--- config.mk ---
export PLATFORM = asap7
export DESIGN_NAME = seq_muldiv_unit_flat
export DESIGN_NICKNAME = d
export VERILOG_FILES = /design/src/rtl/seq_muldiv_unit_if.sv /design/src/rtl/seq_muldiv_unit.sv /design/src/flat_wrapper.sv
export SDC_FILE = /design/constraint.sdc
export NUM_CORES = 1
export LEC_CHECK = 0
export BUFFER_PORTS_ARGS = -buffer_cell BUFx2_ASAP7_75t_R
export CELL_PAD_IN_SITES_DETAIL_PLACEMENT = 1
export CELL_PAD_IN_SITES_GLOBAL_PLACEMENT = 1
export CORE_MARGIN = 1
export CORE_UTILIZATION = 50
export CORNER = WC
export DETAILED_ROUTE_END_ITERATION = 7
export PLACE_DENSITY_LB_ADDON = 0.1
export REMOVE_ABC_BUFFERS = 1
export SYNTH_ARGS = -nofsm -noshare
export SYNTH_HDL_FRONTEND = slang
export SYNTH_SLANG_ARGS = --single-unit
--- constraint.sdc ---
# times in ps, capacitances in fF
create_clock -name Clock -period 840 [get_ports Clock]
set_clock_uncertainty 10 [all_clocks]
set_input_delay 42 -clock Clock [delete_from_list [all_inputs] [get_ports Clock]]
set_output_delay 42 -clock Clock [all_outputs]
set_load 10 [all_outputs]
--- src/rtl/seq_muldiv_unit_if.sv ---
// Start/Busy/Done handshake and operand/result bus of the sequential multiply/divide unit.
interface seq_muldiv_unit_if;
  logic        Start;
  logic [1:0]  Op;
  logic [31:0] A;
  logic [31:0] B;
  logic        Busy;
  logic        Done;
  logic [31:0] Result;
  logic        DivZero;

  modport master (
    output Start, Op, A, B,
    input  Busy, Done, Result, DivZero
  );

  modport slave (
    input  Start, Op, A, B,
    output Busy, Done, Result, DivZero
  );
endinterface

--- src/rtl/seq_muldiv_unit.sv ---
// Iterative 32-bit unsigned shift-add multiplier / restoring divider, one bit per clock.
// Optional feature macro: MULDIV_EARLY_OUT_EN (multiply finishes once the multiplier is exhausted).
module seq_muldiv_unit (
  input  logic            Clock,
  input  logic            rst,
  seq_muldiv_unit_if.slave mdu_io
);
  localparam int DATA_W = 32;

  typedef enum logic [1:0] {
    IDLE = 2'd0,
    RUN  = 2'd1,
    DONE = 2'd2
  } state_t;

  localparam logic [1:0] OP_MUL  = 2'b00;
  localparam logic [1:0] OP_MULH = 2'b01;
  localparam logic [1:0] OP_DIVU = 2'b10;

  state_t                  state_q;
  logic [1:0]              op_q;
  logic [4:0]              cnt_q;
  logic [2*DATA_W-1:0]     m_q, p_q;
  logic [DATA_W-1:0]       q_q, qd_q, b_q, result_q;
  logic [DATA_W:0]         r_q;
  logic                    busy_q, done_q, divzero_q;

  logic [2*DATA_W-1:0]     m_d, p_d;
  logic [DATA_W-1:0]       q_d, qd_d, result_d;
  logic [DATA_W:0]         r_d, r_shift, r_trial;
  logic                    last_d;
  logic                    op_div0;

  // One iteration of both datapaths; op_q selects which one is meaningful.
  always_comb begin
    p_d     = q_q[0] ? (p_q + m_q) : p_q;
    m_d     = m_q << 1;
    q_d     = q_q >> 1;
    r_shift = {r_q[DATA_W-1:0], qd_q[DATA_W-1]};
    r_trial = r_shift - {1'b0, b_q};
    if (!r_trial[DATA_W]) begin
      r_d  = r_trial;
      qd_d = {qd_q[DATA_W-2:0], 1'b1};
    end else begin
      r_d  = r_shift;
      qd_d = {qd_q[DATA_W-2:0], 1'b0};
    end
    last_d = (cnt_q == 5'd31);
`ifdef MULDIV_EARLY_OUT_EN
    if (!op_q[1] && (q_d == '0)) last_d = 1'b1;
`endif
    case (op_q)
      OP_MUL:  result_d = p_d[DATA_W-1:0];
      OP_MULH: result_d = p_d[2*DATA_W-1:DATA_W];
      OP_DIVU: result_d = qd_d;
      default: result_d = r_d[DATA_W-1:0];
    endcase
  end

  assign op_div0 = mdu_io.Op[1] && (mdu_io.B == '0);

  always_ff @(posedge Clock) begin
    if (rst) begin
      state_q   <= IDLE;
      op_q      <= '0;
      cnt_q     <= '0;
      m_q       <= '0;
      p_q       <= '0;
      q_q       <= '0;
      qd_q      <= '0;
      b_q       <= '0;
      r_q       <= '0;
      result_q  <= '0;
      busy_q    <= 1'b0;
      done_q    <= 1'b0;
      divzero_q <= 1'b0;
    end else begin
      case (state_q)
        IDLE, DONE: begin
          state_q <= IDLE;
          done_q  <= 1'b0;
          busy_q  <= 1'b0;
          if (mdu_io.Start) begin
            op_q      <= mdu_io.Op;
            cnt_q     <= '0;
            m_q       <= {{DATA_W{1'b0}}, mdu_io.A};
            q_q       <= mdu_io.B;
            p_q       <= '0;
            r_q       <= '0;
            qd_q      <= mdu_io.A;
            b_q       <= mdu_io.B;
            divzero_q <= 1'b0;
            if (op_div0) begin
              // Division by zero resolves without iterating.
              state_q   <= DONE;
              done_q    <= 1'b1;
              divzero_q <= 1'b1;
              result_q  <= mdu_io.Op[0] ? mdu_io.A : '1;
`ifdef MULDIV_EARLY_OUT_EN
            end else if (!mdu_io.Op[1] && (mdu_io.B == '0)) begin
              state_q  <= DONE;
              done_q   <= 1'b1;
              result_q <= '0;
`endif
            end else begin
              state_q <= RUN;
              busy_q  <= 1'b1;
            end
          end
        end
        RUN: begin
          m_q   <= m_d;
          p_q   <= p_d;
          q_q   <= q_d;
          r_q   <= r_d;
          qd_q  <= qd_d;
          cnt_q <= cnt_q + 5'd1;
          if (last_d) begin
            state_q  <= DONE;
            busy_q   <= 1'b0;
            done_q   <= 1'b1;
            result_q <= result_d;
          end
        end
        default: begin
          state_q <= IDLE;
          busy_q  <= 1'b0;
          done_q  <= 1'b0;
        end
      endcase
    end
  end

  assign mdu_io.Busy    = busy_q;
  assign mdu_io.Done    = done_q;
  assign mdu_io.Result  = result_q;
  assign mdu_io.DivZero = divzero_q;
endmodule

--- src/flat_wrapper.sv ---
// flat-port wrapper written by rule: the top's interface ports become plain ports
module seq_muldiv_unit_flat 
  (Clock, rst, mdu_io_Start, mdu_io_Op, mdu_io_A, mdu_io_B, mdu_io_Busy, mdu_io_Done, mdu_io_Result, mdu_io_DivZero);
  seq_muldiv_unit_if mdu_io_i ();
  input  logic Clock;
  input  logic rst;
  input wire logic [$bits(mdu_io_i.Start)-1:0] mdu_io_Start;
  input wire logic [$bits(mdu_io_i.Op)-1:0] mdu_io_Op;
  input wire logic [$bits(mdu_io_i.A)-1:0] mdu_io_A;
  input wire logic [$bits(mdu_io_i.B)-1:0] mdu_io_B;
  output wire logic [$bits(mdu_io_i.Busy)-1:0] mdu_io_Busy;
  output wire logic [$bits(mdu_io_i.Done)-1:0] mdu_io_Done;
  output wire logic [$bits(mdu_io_i.Result)-1:0] mdu_io_Result;
  output wire logic [$bits(mdu_io_i.DivZero)-1:0] mdu_io_DivZero;
  assign mdu_io_i.Start = mdu_io_Start;
  assign mdu_io_i.Op = mdu_io_Op;
  assign mdu_io_i.A = mdu_io_A;
  assign mdu_io_i.B = mdu_io_B;
  assign mdu_io_Busy = mdu_io_i.Busy;
  assign mdu_io_Done = mdu_io_i.Done;
  assign mdu_io_Result = mdu_io_i.Result;
  assign mdu_io_DivZero = mdu_io_i.DivZero;
  seq_muldiv_unit u_core (.Clock(Clock), .rst(rst), .mdu_io(mdu_io_i));
endmodule
--- asap7_excerpts/config.mk ---
# Excerpt of asap7/config.mk
# A value set with ?= is a default, which the design's own settings replace.
export DONT_USE_CELLS          = *x1p*_ASAP7* *xp*_ASAP7*
export DONT_USE_CELLS          += SDF* ICG*
export PLACE_DENSITY ?= 0.60
export MIN_ROUTING_LAYER       ?= M2
export MIN_CLK_ROUTING_LAYER   ?= M4
export MAX_ROUTING_LAYER       ?= M7
--- asap7_excerpts/tech.lef ---
# Excerpt of asap7/lef/asap7_tech_1x_201209.lef
LAYER M2
  TYPE ROUTING ;
  DIRECTION HORIZONTAL ;
  WIDTH 0.018 ;
  PITCH 0.045 0.036 ;
END M2
LAYER M3
  TYPE ROUTING ;
  DIRECTION VERTICAL ;
  PITCH 0.036 ;
  WIDTH 0.018 ;
END M3
LAYER M4
  TYPE ROUTING ;
  DIRECTION HORIZONTAL ;
  PITCH 0.048 ;
  WIDTH 0.024 ;
END M4
LAYER M5
  TYPE ROUTING ;
  DIRECTION VERTICAL ;
  PITCH 0.048 ;
  WIDTH 0.024 ;
END M5
LAYER M6
  TYPE ROUTING ;
  DIRECTION HORIZONTAL ;
  PITCH 0.064 ;
  WIDTH 0.032 ;
END M6
LAYER M7
  TYPE ROUTING ;
  DIRECTION VERTICAL ;
  PITCH 0.064 ;
  WIDTH 0.032 ;
  TYPE ROUTING ;
  DIRECTION VERTICAL ;
END M7
# Excerpt of asap7/lef/asap7sc7p5t_28_R_1x_220121a.lef
SITE asap7sc7p5t
  CLASS CORE ;
  SIZE 0.054 BY 0.270 ;
END asap7sc7p5t
--- asap7_excerpts/setRC.tcl ---
# Excerpt of asap7/setRC.tcl
# Resistance in kohm and capacitance in fF, per um of wire. Final timing uses extracted values instead.
set_layer_rc -layer M2 -resistance 4.62311E-02 -capacitance 1.84542E-01
set_layer_rc -layer M3 -resistance 3.63251E-02 -capacitance 1.53955E-01
set_layer_rc -layer M4 -resistance 2.03083E-02 -capacitance 1.89434E-01
set_layer_rc -layer M5 -resistance 1.93005E-02 -capacitance 1.71593E-01
set_layer_rc -layer M6 -resistance 1.18619E-02 -capacitance 1.76146E-01
set_layer_rc -layer M7 -resistance 1.25311E-02 -capacitance 1.47030E-01
set_wire_rc -signal -resistance 3.23151E-02 -capacitance 1.73323E-01
set_wire_rc -clock -resistance 5.13971E-02 -capacitance 1.44549E-01
--- asap7_excerpts/cells.lib ---
/* Parts of the Liberty data used for synthesis and timing (excerpt, values as in the source).
   Cells: for some kinds of gate, the type with the most total area after synthesis. Some cells of
   the worst setup path after synthesis are included. Delay tables are given for some arcs of that
   path. Where several tables fit an arc's edges, the slowest sets its delay; tables that set no
   delay on this path are left out. The other tables are samples, cut to their first index points.
   Units and nominal conditions, the same in each file, are given once. Other cells, attributes and
   tables are omitted. */
/* asap7/lib/NLDM/asap7sc7p5t_AO_RVT_SS_nldm_211120.lib.gz */
library (asap7sc7p5t_AO_RVT_SS_nldm_211120) {
  delay_model : table_lookup;
  capacitive_load_unit (1,ff);
  leakage_power_unit : "1pW";
  time_unit : "1ps";
  voltage_unit : "1V";
  nom_temperature : 100;
  nom_voltage : 0.63;
  operating_conditions (PVT_0P63V_100C) {
    process : 1;
    temperature : 100;
    voltage : 0.63;
  }
  lu_table_template (delay_template_7x7_x1) {
    variable_1 : input_net_transition;
    variable_2 : total_output_net_capacitance;
  }
  cell (AO221x1_ASAP7_75t_R) {
    area : 0.1458;
    pin (Y) {
      direction : output;
      function : "(A1 * A2) + (B1 * B2) + (C)";
      timing () {
        related_pin : "B2";
        timing_sense : positive_unate;
        timing_type : combinational;
        when : "(A1 * !A2 * B1 * !C)";
        cell_rise (delay_template_7x7_x1) {
          index_1 ("5, 10, 20, 40, 80, 160, 320");
          index_2 ("0.72, 1.44, 2.88, 5.76, 11.52, 23.04, 46.08");
          values ( \
            "33.3573, 39.2413, 49.476, 68.4209, 105.415, 179.085, 326.215", \
            "34.6138, 40.4949, 50.7169, 69.6727, 106.678, 180.327, 327.459", \
            "37.059, 42.929, 53.1668, 72.1165, 109.127, 182.779, 329.936", \
            "41.9991, 47.876, 58.1136, 77.1003, 114.123, 187.791, 334.943", \
            "50.1385, 56.2035, 66.6747, 85.7703, 122.833, 196.521, 343.678", \
            "62.3537, 68.7229, 79.4538, 98.7541, 136.043, 209.84, 356.966", \
            "80.3346, 87.3562, 98.608, 118.319, 155.728, 229.954, 377.065" \
          );
        }
      }
    }
    pin (A1) {
      direction : input;
      capacitance : 0.437155;
    }
    pin (A2) {
      direction : input;
      capacitance : 0.404668;
    }
    pin (B1) {
      direction : input;
      capacitance : 0.483656;
    }
    pin (B2) {
      direction : input;
      capacitance : 0.451061;
    }
    pin (C) {
      direction : input;
      capacitance : 0.447895;
    }
  }
}
/* asap7/lib/NLDM/asap7sc7p5t_OA_RVT_SS_nldm_211120.lib.gz */
library (asap7sc7p5t_OA_RVT_SS_nldm_211120) {
  lu_table_template (delay_template_7x7_x1) {
    variable_1 : input_net_transition;
    variable_2 : total_output_net_capacitance;
  }
  cell (OA21x2_ASAP7_75t_R) {
    area : 0.10206;
    leakage_power () {
      value : 2495.68;
    }
    pin (Y) {
      direction : output;
      function : "(A1 * B) + (A2 * B)";
    }
    pin (A1) {
      direction : input;
      capacitance : 0.513005;
    }
    pin (A2) {
      direction : input;
      capacitance : 0.542924;
    }
    pin (B) {
      direction : input;
      capacitance : 0.531608;
    }
  }
  cell (OAI21x1_ASAP7_75t_R) {
    area : 0.11664;
    pin (Y) {
      direction : output;
      function : "(!A1 * !A2) + (!B)";
      timing () {
        related_pin : "A2";
        timing_sense : negative_unate;
        timing_type : combinational;
        cell_rise (delay_template_7x7_x1) {
          index_1 ("5, 10, 20, 40, 80, 160, 320");
          index_2 ("0.72, 1.44, 2.88, 5.76, 11.52, 23.04, 46.08");
          values ( \
            "15.0176, 19.6374, 28.8024, 47.0691, 83.5024, 156.346, 302.021", \
            "16.3733, 20.9956, 30.1969, 48.4706, 84.9119, 157.78, 303.42", \
            "18.913, 23.5581, 32.7193, 51.0865, 87.5827, 160.341, 305.983", \
            "23.016, 28.2691, 37.8724, 56.1437, 92.663, 165.4, 311.097", \
            "28.5238, 35.1494, 46.5346, 66.335, 102.907, 175.657, 321.127", \
            "35.9965, 44.2445, 58.6975, 82.664, 122.738, 195.824, 341.827", \
            "45.8572, 56.72, 75.1071, 105.351, 154.094, 237.068, 381.341" \
          );
        }
      }
    }
    pin (A1) {
      direction : input;
      capacitance : 1.02824;
    }
    pin (A2) {
      direction : input;
      capacitance : 0.874367;
    }
    pin (B) {
      direction : input;
      capacitance : 1.16756;
    }
  }
}
/* asap7/lib/NLDM/asap7sc7p5t_SEQ_RVT_SS_nldm_220123.lib */
library (asap7sc7p5t_SEQ_RVT_SS_nldm_220123) {
  power_lut_template (passive_power_template_7x1) {
    variable_1 : input_transition_time;
  }
  cell (DFFHQNx1_ASAP7_75t_R) {
    area : 0.2916;
    leakage_power () {
      value : 3148.24;
    }
    pin (QN) {
      direction : output;
      function : "IQN";
    }
    pin (CLK) {
      direction : input;
      capacitance : 0.446638;
      internal_power () {
        when : "(!D * !QN)";
        fall_power (passive_power_template_7x1) {
          index_1 ("5, 10");
          values ( \
            "0.451302, 0.449199" \
          );
        }
      }
    }
    pin (D) {
      direction : input;
      capacitance : 0.524726;
    }
    ff (IQN,IQNN) {
      clocked_on : "CLK";
      next_state : "!D";
    }
  }
}
/* asap7/lib/NLDM/asap7sc7p5t_SIMPLE_RVT_SS_nldm_211120.lib.gz */
library (asap7sc7p5t_SIMPLE_RVT_SS_nldm_211120) {
  lu_table_template (delay_template_7x7_x1) {
    variable_1 : input_net_transition;
    variable_2 : total_output_net_capacitance;
  }
  cell (AND2x2_ASAP7_75t_R) {
    area : 0.08748;
    leakage_power () {
      value : 2258.46;
    }
    pin (Y) {
      direction : output;
      function : "(A * B)";
    }
    pin (A) {
      direction : input;
      capacitance : 0.447496;
    }
    pin (B) {
      direction : input;
      capacitance : 0.490388;
    }
  }
  cell (MAJx2_ASAP7_75t_R) {
    area : 0.13122;
    pin (Y) {
      direction : output;
      function : "(A * B) + (A * C) + (B * C)";
      timing () {
        related_pin : "C";
        timing_sense : positive_unate;
        timing_type : combinational;
        when : "(!A * B)";
        cell_fall (delay_template_7x7_x1) {
          index_1 ("5, 10, 20, 40, 80, 160, 320");
          index_2 ("1.44, 2.88, 5.76, 11.52, 23.04, 46.08, 92.16");
          values ( \
            "40.892, 46.3358, 55.2101, 70.5393, 99.1305, 155.212, 266.898", \
            "42.5983, 48.054, 56.9269, 72.2497, 100.85, 156.93, 268.613", \
            "45.5792, 51.0205, 59.9099, 75.2304, 103.833, 159.921, 271.606", \
            "50.9122, 56.3438, 65.2047, 80.5372, 109.147, 165.239, 276.917", \
            "59.708, 65.3224, 74.3325, 89.5988, 118.186, 174.247, 285.928", \
            "71.9974, 77.8851, 87.4384, 103.326, 132.225, 188.419, 300.038", \
            "87.7974, 94.3095, 104.759, 121.036, 150.263, 206.916, 318.54" \
          );
        }
      }
    }
    pin (A) {
      direction : input;
      capacitance : 0.55588;
    }
    pin (B) {
      direction : input;
      capacitance : 1.04623;
    }
    pin (C) {
      direction : input;
      capacitance : 0.882621;
    }
  }
}
======== Yosys cells after proc, flatten, opt, wreduce, memory -nomap -nowiden ========
Index checks and enable logic that the tools add are counted.
storage, ports and cells
  bits in registers ....................... 300
cells by class
  add/sub/neg operators ................... 3
  equality and inequality tests ........... 8
  reductions and logical operators ........ 9
  multiplexer cells ....................... 33
operator list
  operator                                                                  number
  32-bit 2-to-1 mux                                                         8
  32-bit case mux with 2 select lines                                       4
  64-bit case mux with 2 select lines                                       2
  64-bit 2-to-1 mux                                                         3
  32-bit case mux with 3 select lines                                       1
  64-bit adder                                                              1
  33-bit by 32-bit subtractor with 33-bit output                            1
  32-bit zero test                                                          1
  5-bit case mux with 2 select lines                                        1
  1-bit 2-to-1 mux                                                          7
  2-bit 2-to-1 mux                                                          3
  5-bit by 1-bit adder with 5-bit output (second input constant)            1
  5-bit equality test (second input constant)                               1
  5-bit 2-to-1 mux                                                          1
  2-bit by 1-bit equality test with 1-bit output (second input constant)    2
  2-bit equality test (second input constant)                               2
  2-bit zero test                                                           2
  2-bit by 1-bit inequality test with 1-bit output (second input constant)  2
  1-bit case mux with 2 select lines                                        2
  2-bit case mux with 2 select lines                                        1
  2-bit AND reduction                                                       2
  4-bit AND reduction                                                       1
  2-bit inequality test (second input constant)                             1
  2-bit nonzero test                                                        1
  other kinds (2)                                                           2

======== Longest topological paths before layout ========
  depth after elaboration ................. 5
  depth in mapped cells ................... 15
  depth with buffers taken out ............ 13

======== Worst setup path before layout ========
Ideal clock, no wire load.
  path type ............................... register to register
  start point ............................. register u_core.m_q[0]
  end point ............................... register u_core.result_q[20], in the netlist u_core.mdu_io.Result[20]
  data required time ...................... 802.4 ps
  period minus slack after synthesis ...... 724.7 ps
  buffers on the path ..................... 1
  setup time .............................. 27.6 ps
  arrival ................................. 687.1 ps
  cell stages (with the launch flop) ...... 15
  setup slack ............................. 115.3 ps
  path through ............................ DFFHQNx1 -> NOR2x1 -> FAx1 -> MAJx2 -> OAI21x1 -> AO211x2 -> AO221x1 -> AO21x1 -> XNOR2x2 -> NAND2x1 -> XNOR2x2 -> OA211x2 -> OAI22x1 -> OA211x2 -> BUFx2
between the ends
  cells in the longest elaborated chain, start to end .. 5
ends and longest elaborated chain
  element                              line                    text
  start, declared                      seq_muldiv_unit.sv:23   logic [2*DATA_W-1:0] m_q, p_q;
  start signal, assigned               seq_muldiv_unit.sv:86   m_q <= {{DATA_W{1'b0}}, mdu_io.A};
  start signal, assigned               seq_muldiv_unit.sv:112  m_q <= m_d;
  64-bit adder                         seq_muldiv_unit.sv:36   p_d = q_q[0] ? (p_q + m_q) : p_q;
  64-bit 2-to-1 mux                    seq_muldiv_unit.sv:36
  32-bit case mux with 3 select lines  seq_muldiv_unit.sv:52   case (op_q)
  32-bit 2-to-1 mux                    seq_muldiv_unit.sv:118  if (last_d) begin
  32-bit case mux with 2 select lines  seq_muldiv_unit.sv:78   case (state_q)
  end signal, assigned                 seq_muldiv_unit.sv:98   result_q <= mdu_io.Op[0] ? mdu_io.A : '1;
  end signal, assigned                 seq_muldiv_unit.sv:122  result_q <= result_d;
  end, declared                        seq_muldiv_unit.sv:24   logic [DATA_W-1:0] q_q, qd_q, b_q, result_q;
No other way between the ends. The select of a mux whose other input is x is not followed.
A chain may end at the register's enable or synchronous reset.

======== Worst setup path after layout ========
  start point ............................. register u_core.b_q[0]
  end point ............................... register u_core.r_q[2]
between the ends
  cells in the longest elaborated chain, start to end .. 3
ends and longest elaborated chain
  element                                         line                    text
  start, declared                                 seq_muldiv_unit.sv:24
  start signal, assigned                          seq_muldiv_unit.sv:91   b_q <= mdu_io.B;
  33-bit by 32-bit subtractor with 33-bit output  seq_muldiv_unit.sv:40   r_trial = r_shift - {1'b0, b_q};
  32-bit 2-to-1 mux                               seq_muldiv_unit.sv:41   if (!r_trial[DATA_W]) begin
  32-bit case mux with 2 select lines             seq_muldiv_unit.sv:78
  end signal, assigned                            seq_muldiv_unit.sv:115  r_q <= r_d;
  end, declared                                   seq_muldiv_unit.sv:25   logic [DATA_W:0] r_q;
No other way between the ends.

======== Cells and area after synthesis, for the excerpt's cell types ========
instances and area
  cell              number  area of all instances (sq um)
  DFFHQNx1          298     86.897
  OA21x2            373     38.068
  AND2x2            280     24.494
  OAI21x1           94      10.964
  MAJx2             53      6.955
  AO221x1           46      6.707
  other types (41)  1,837   185.968
  all cells         2,981   360.053

======== Slew, load and delay along the worst setup path after synthesis ========
Ideal clock, no wire load.
start of the path
  path type ............................... register to register
  launch clock arrival .................... 0.0 ps
arcs
  cell      arc        edges         input slew (ps)  fanout  load (fF)  arc delay (ps)  arrival at the output (ps)
  DFFHQNx1  CLK -> QN  rise -> fall  0.0              5       3.45       92.3            92.3
  NOR2x1    A -> Y     fall -> rise  60.3             1       1.39       30.6            122.9
  FAx1      CI -> CON  rise -> fall  37.6             2       1.77       40.4            163.2
  MAJx2     C -> Y     fall -> fall  54.5             1       0.87       51.9            215.2
  OAI21x1   A2 -> Y    fall -> rise  17.5             5       4.00       39.2            254.4
  AO211x2   A1 -> Y    rise -> rise  67.6             3       1.68       59.6            314.0
  AO221x1   B2 -> Y    rise -> rise  23.5             6       3.45       57.8            371.8
  AO21x1    A2 -> Y    rise -> rise  58.0             3       1.74       45.5            417.3
  XNOR2x2   B -> Y     rise -> fall  32.3             1       0.92       57.3            474.6
  NAND2x1   B -> Y     fall -> rise  17.4             1       0.86       17.5            492.1
  XNOR2x2   B -> Y     rise -> fall  28.0             2       1.35       57.8            549.9
  OA211x2   A1 -> Y    fall -> fall  18.5             1       0.90       49.6            599.5
  OAI22x1   B1 -> Y    fall -> rise  21.7             1       0.48       20.3            619.7
  OA211x2   A2 -> Y    rise -> rise  35.4             1       0.51       42.2            661.9
  BUFx2     A -> Y     rise -> rise  16.2             1       0.52       25.2            687.1
at the end point
  arrival ................................. 687.1 ps
  data required time ...................... 802.4 ps
  setup slack ............................. 115.3 ps

==> metrics.cfg <==
[critical_path]
critPathCaptureType = flip-flop
worst_r2r_endpoint = u_core.r_q[2]$_SDFFE_PP0P_
worstSetupPathType = reg -> reg
rrSetupSlack_ps = 48
worstPathArrival_ps = 891
r2r_cells = 14
required_ps = 939
r2r_start = u_core.b_q[0]$_SDFFE_PP0P_
crit_path_start_kind = flip-flop
cp_max_fo = 23

[finish]
final_cell_mix = OA21x2, DFFHQNx1, BUFx2
regArea_um2 = 86.9
drive_gt1_frac = 0.467
layout.cells.non_filler = 3348
fill_cells = 5075
diodes = 0
final_common_cell = OA21x2
syn2layout_area_growth_pct = 6.22
nets = 3157
multiInputGateArea_um2 = 247

[placed_design]
dp_hpwl_mm = 8.14
gp_congestion = 0.641
io_buffers = 103
placed_cells = 3193

[floorplanning]
core_area_um2 = 716
die_area_um2 = 831
fp.dieH_um = 28.8
ios = 104
rows = 99
initial_core_util = 0.503
dieWidth_um = 28.8

[synth]
synth_cell_type_count = 47
synth_area_leaders = DFFHQNx1, OA21x2, AND2x2
synth_top_area_frac = 0.241
seq_area_frac_synth = 0.241
syn_area_per_cell_um2 = 0.121
syn_area_um2 = 360
synth-seq-cells = 298
synthArstFlopShare = 0
synth_flop_cell = DFFHQNx1
syn_inst = 2981
synth_top_area_cell = DFFHQNx1
synth_warnings = 1

[global_routing]
grt_max_degree = 70
grt_use_total = 0.152
grt_pass1_wl_mm = 15.8
grt_pass1_vias = 26600
overflow = 0

[worst_hold_path]
hold_class = in -> reg
whs_path_depth = 5
hold_end = u_core.mdu_io.Result[31]$_SDFFE_PP0P_
worstHoldStart = mdu_io_A[31]

[clock_tree]
htree_levels = 1
numCtsBuffers = 20
cts_tree = done
cts_root_buffer = BUFx8
cts.sinks = 298
ctsLongestPathBuffers = 3
clk_pin_slew_ps = 24
postCtsSetupBuffers = 0
insertion_delay_ps = 139

[detailed_routing]
drt-vias-per-instance = 8.77
ant_nets = 0
firstDrtPassIters = 4
drc = 0
drtIter0Drc = 787
wire_per_inst_um = 3.24
vias = 29400
wl_mm = 10.9

[sta]
rsz0062_at_grt = false
fin_crit_ps = 792
slew_violations = 0
worst-slew-pin-transition_ps = 294
fin_setup_tns_ps = 0
finalCritPeriodShare = 0.943
maxSlewHeadroom = 0.0818
max_freq_mhz = 1260
setup_viol = 0
hold_violations = 0

[power]
total_power_mw = 1.35
leakage_nw = 5280
power.density_mw_per_mm2 = 3520
ir_drop_uv = 2380

[status]
status = finished, final reports clean

[job]
cap_violations = 0

-- sequential cells by signal, indices dropped and copies added, names as in the netlist --
register	count
u_core.cnt_q	5
u_core.r_q	32
u_core.mdu_io.Result	32
u_core.p_q	64
u_core.m_q	64
u_core.mdu_io.DivZero	1
u_core.q_q	32
u_core.qd_q	32
u_core.b_q	32
u_core.state_q	2
u_core.op_q	2
-- synthesized netlist by cell type, types with 72 or more instances --
cell	count
AND2x2	280
AND3x1	72
AO21x1	137
AO32x1	78
BUFx2	193
DFFHQNx1	298
INVx1	200
NAND2x1	177
NOR2x1	197
OA21x2	373
OAI21x1	94
OR2x2	80
XNOR2x2	121
XOR2x2	80
-- routing by layer --
metal	up-vias	GRT usage	wire, um
M3	1868	0.317	5300
M4	144	0.0299	1200
M5	0	0.0176	166
M7	-	0	0
M1	10600	-	-
M6	0	0	0
M2	16700	0.373	4190
-- cell type report --
cell class,count,share of cell area
Clock buffer,34,0.0217
Clock inverter,2,0.00164
Inverter,201,0.0232
Multi-Input combinational cell,2258,0.646
Sequential cell,298,0.227
Tap cell,248,0.0189
Timing Repair Buffer,307,0.0607
-- critical path: stages, from the launching register on --
cell and delay [ps]:
DFFHQNx1 87, INVx1 22, AND2x2 35, FAx1 49, MAJx2 54, OA211x2 49, OA21x2 52, OA21x2 41
OA31x2 49, OR2x2 90, BUFx2 68, AND2x2 35, XNOR2x2 55, OR2x2 38, AOI21x1 19
-- power breakdown --
part           switching (mW)  internal (mW)  total (mW)
Combinational           0.317          0.337       0.658
Sequential             0.0251          0.366       0.392
Clock                   0.132          0.163       0.295
Total                   0.474          0.866        1.35
-- metrics by stage --
stage                     area, um2  worst slack (ps)  hold WS (ps)   util
final                           382              47.9          6.55  0.534
after global routing            382              21.4         0.278  0.534
after CTS                       382              57.5         0.155  0.534
after detailed placement        365              65.1          80.5  0.510
after global placement          365              77.8          79.0  0.510
after floorplan                 343              -884          23.3      -
-- worst max path at each step --
stage                                                  to                            from
floorplan           u_core.mdu_io.Result[21]$_SDFFE_PP0P_  u_core.state_q[0]$_SDFFE_PP0P_
detailed placement  u_core.mdu_io.Result[14]$_SDFFE_PP0P_      u_core.m_q[0]$_SDFFE_PP0P_
global route                   u_core.r_q[2]$_SDFFE_PP0P_      u_core.b_q[0]$_SDFFE_PP0P_
global placement               u_core.r_q[2]$_SDFFE_PP0P_      u_core.b_q[0]$_SDFFE_PP0P_
finish                         u_core.r_q[2]$_SDFFE_PP0P_      u_core.b_q[0]$_SDFFE_PP0P_
CTS                 u_core.mdu_io.Result[14]$_SDFFE_PP0P_      u_core.m_q[0]$_SDFFE_PP0P_
-- kinds of logic (layout without fill, tap and decap cells) --
logic type	Yosys count	after routing	share of synthesized area
simple gates	1000	1000	0.251
compound gates	986	986	0.318
buf+inv	425	544	0.0720
flops	298	298	0.241
xor+xnor	217	217	0.0973
fa+ha+maj	55	55	0.0204
-- timing repair --
| action | CTS | global route |
|---|---|---|
| endpoints found under the setup margin | 0 | 0 |
| gates resized for setup | 0 | 0 |
| hold buffers | 117 | 2 |
| hold endpoints to repair | 156 | 2 |
No activity file was read; power rests on OpenSTA's default activity.
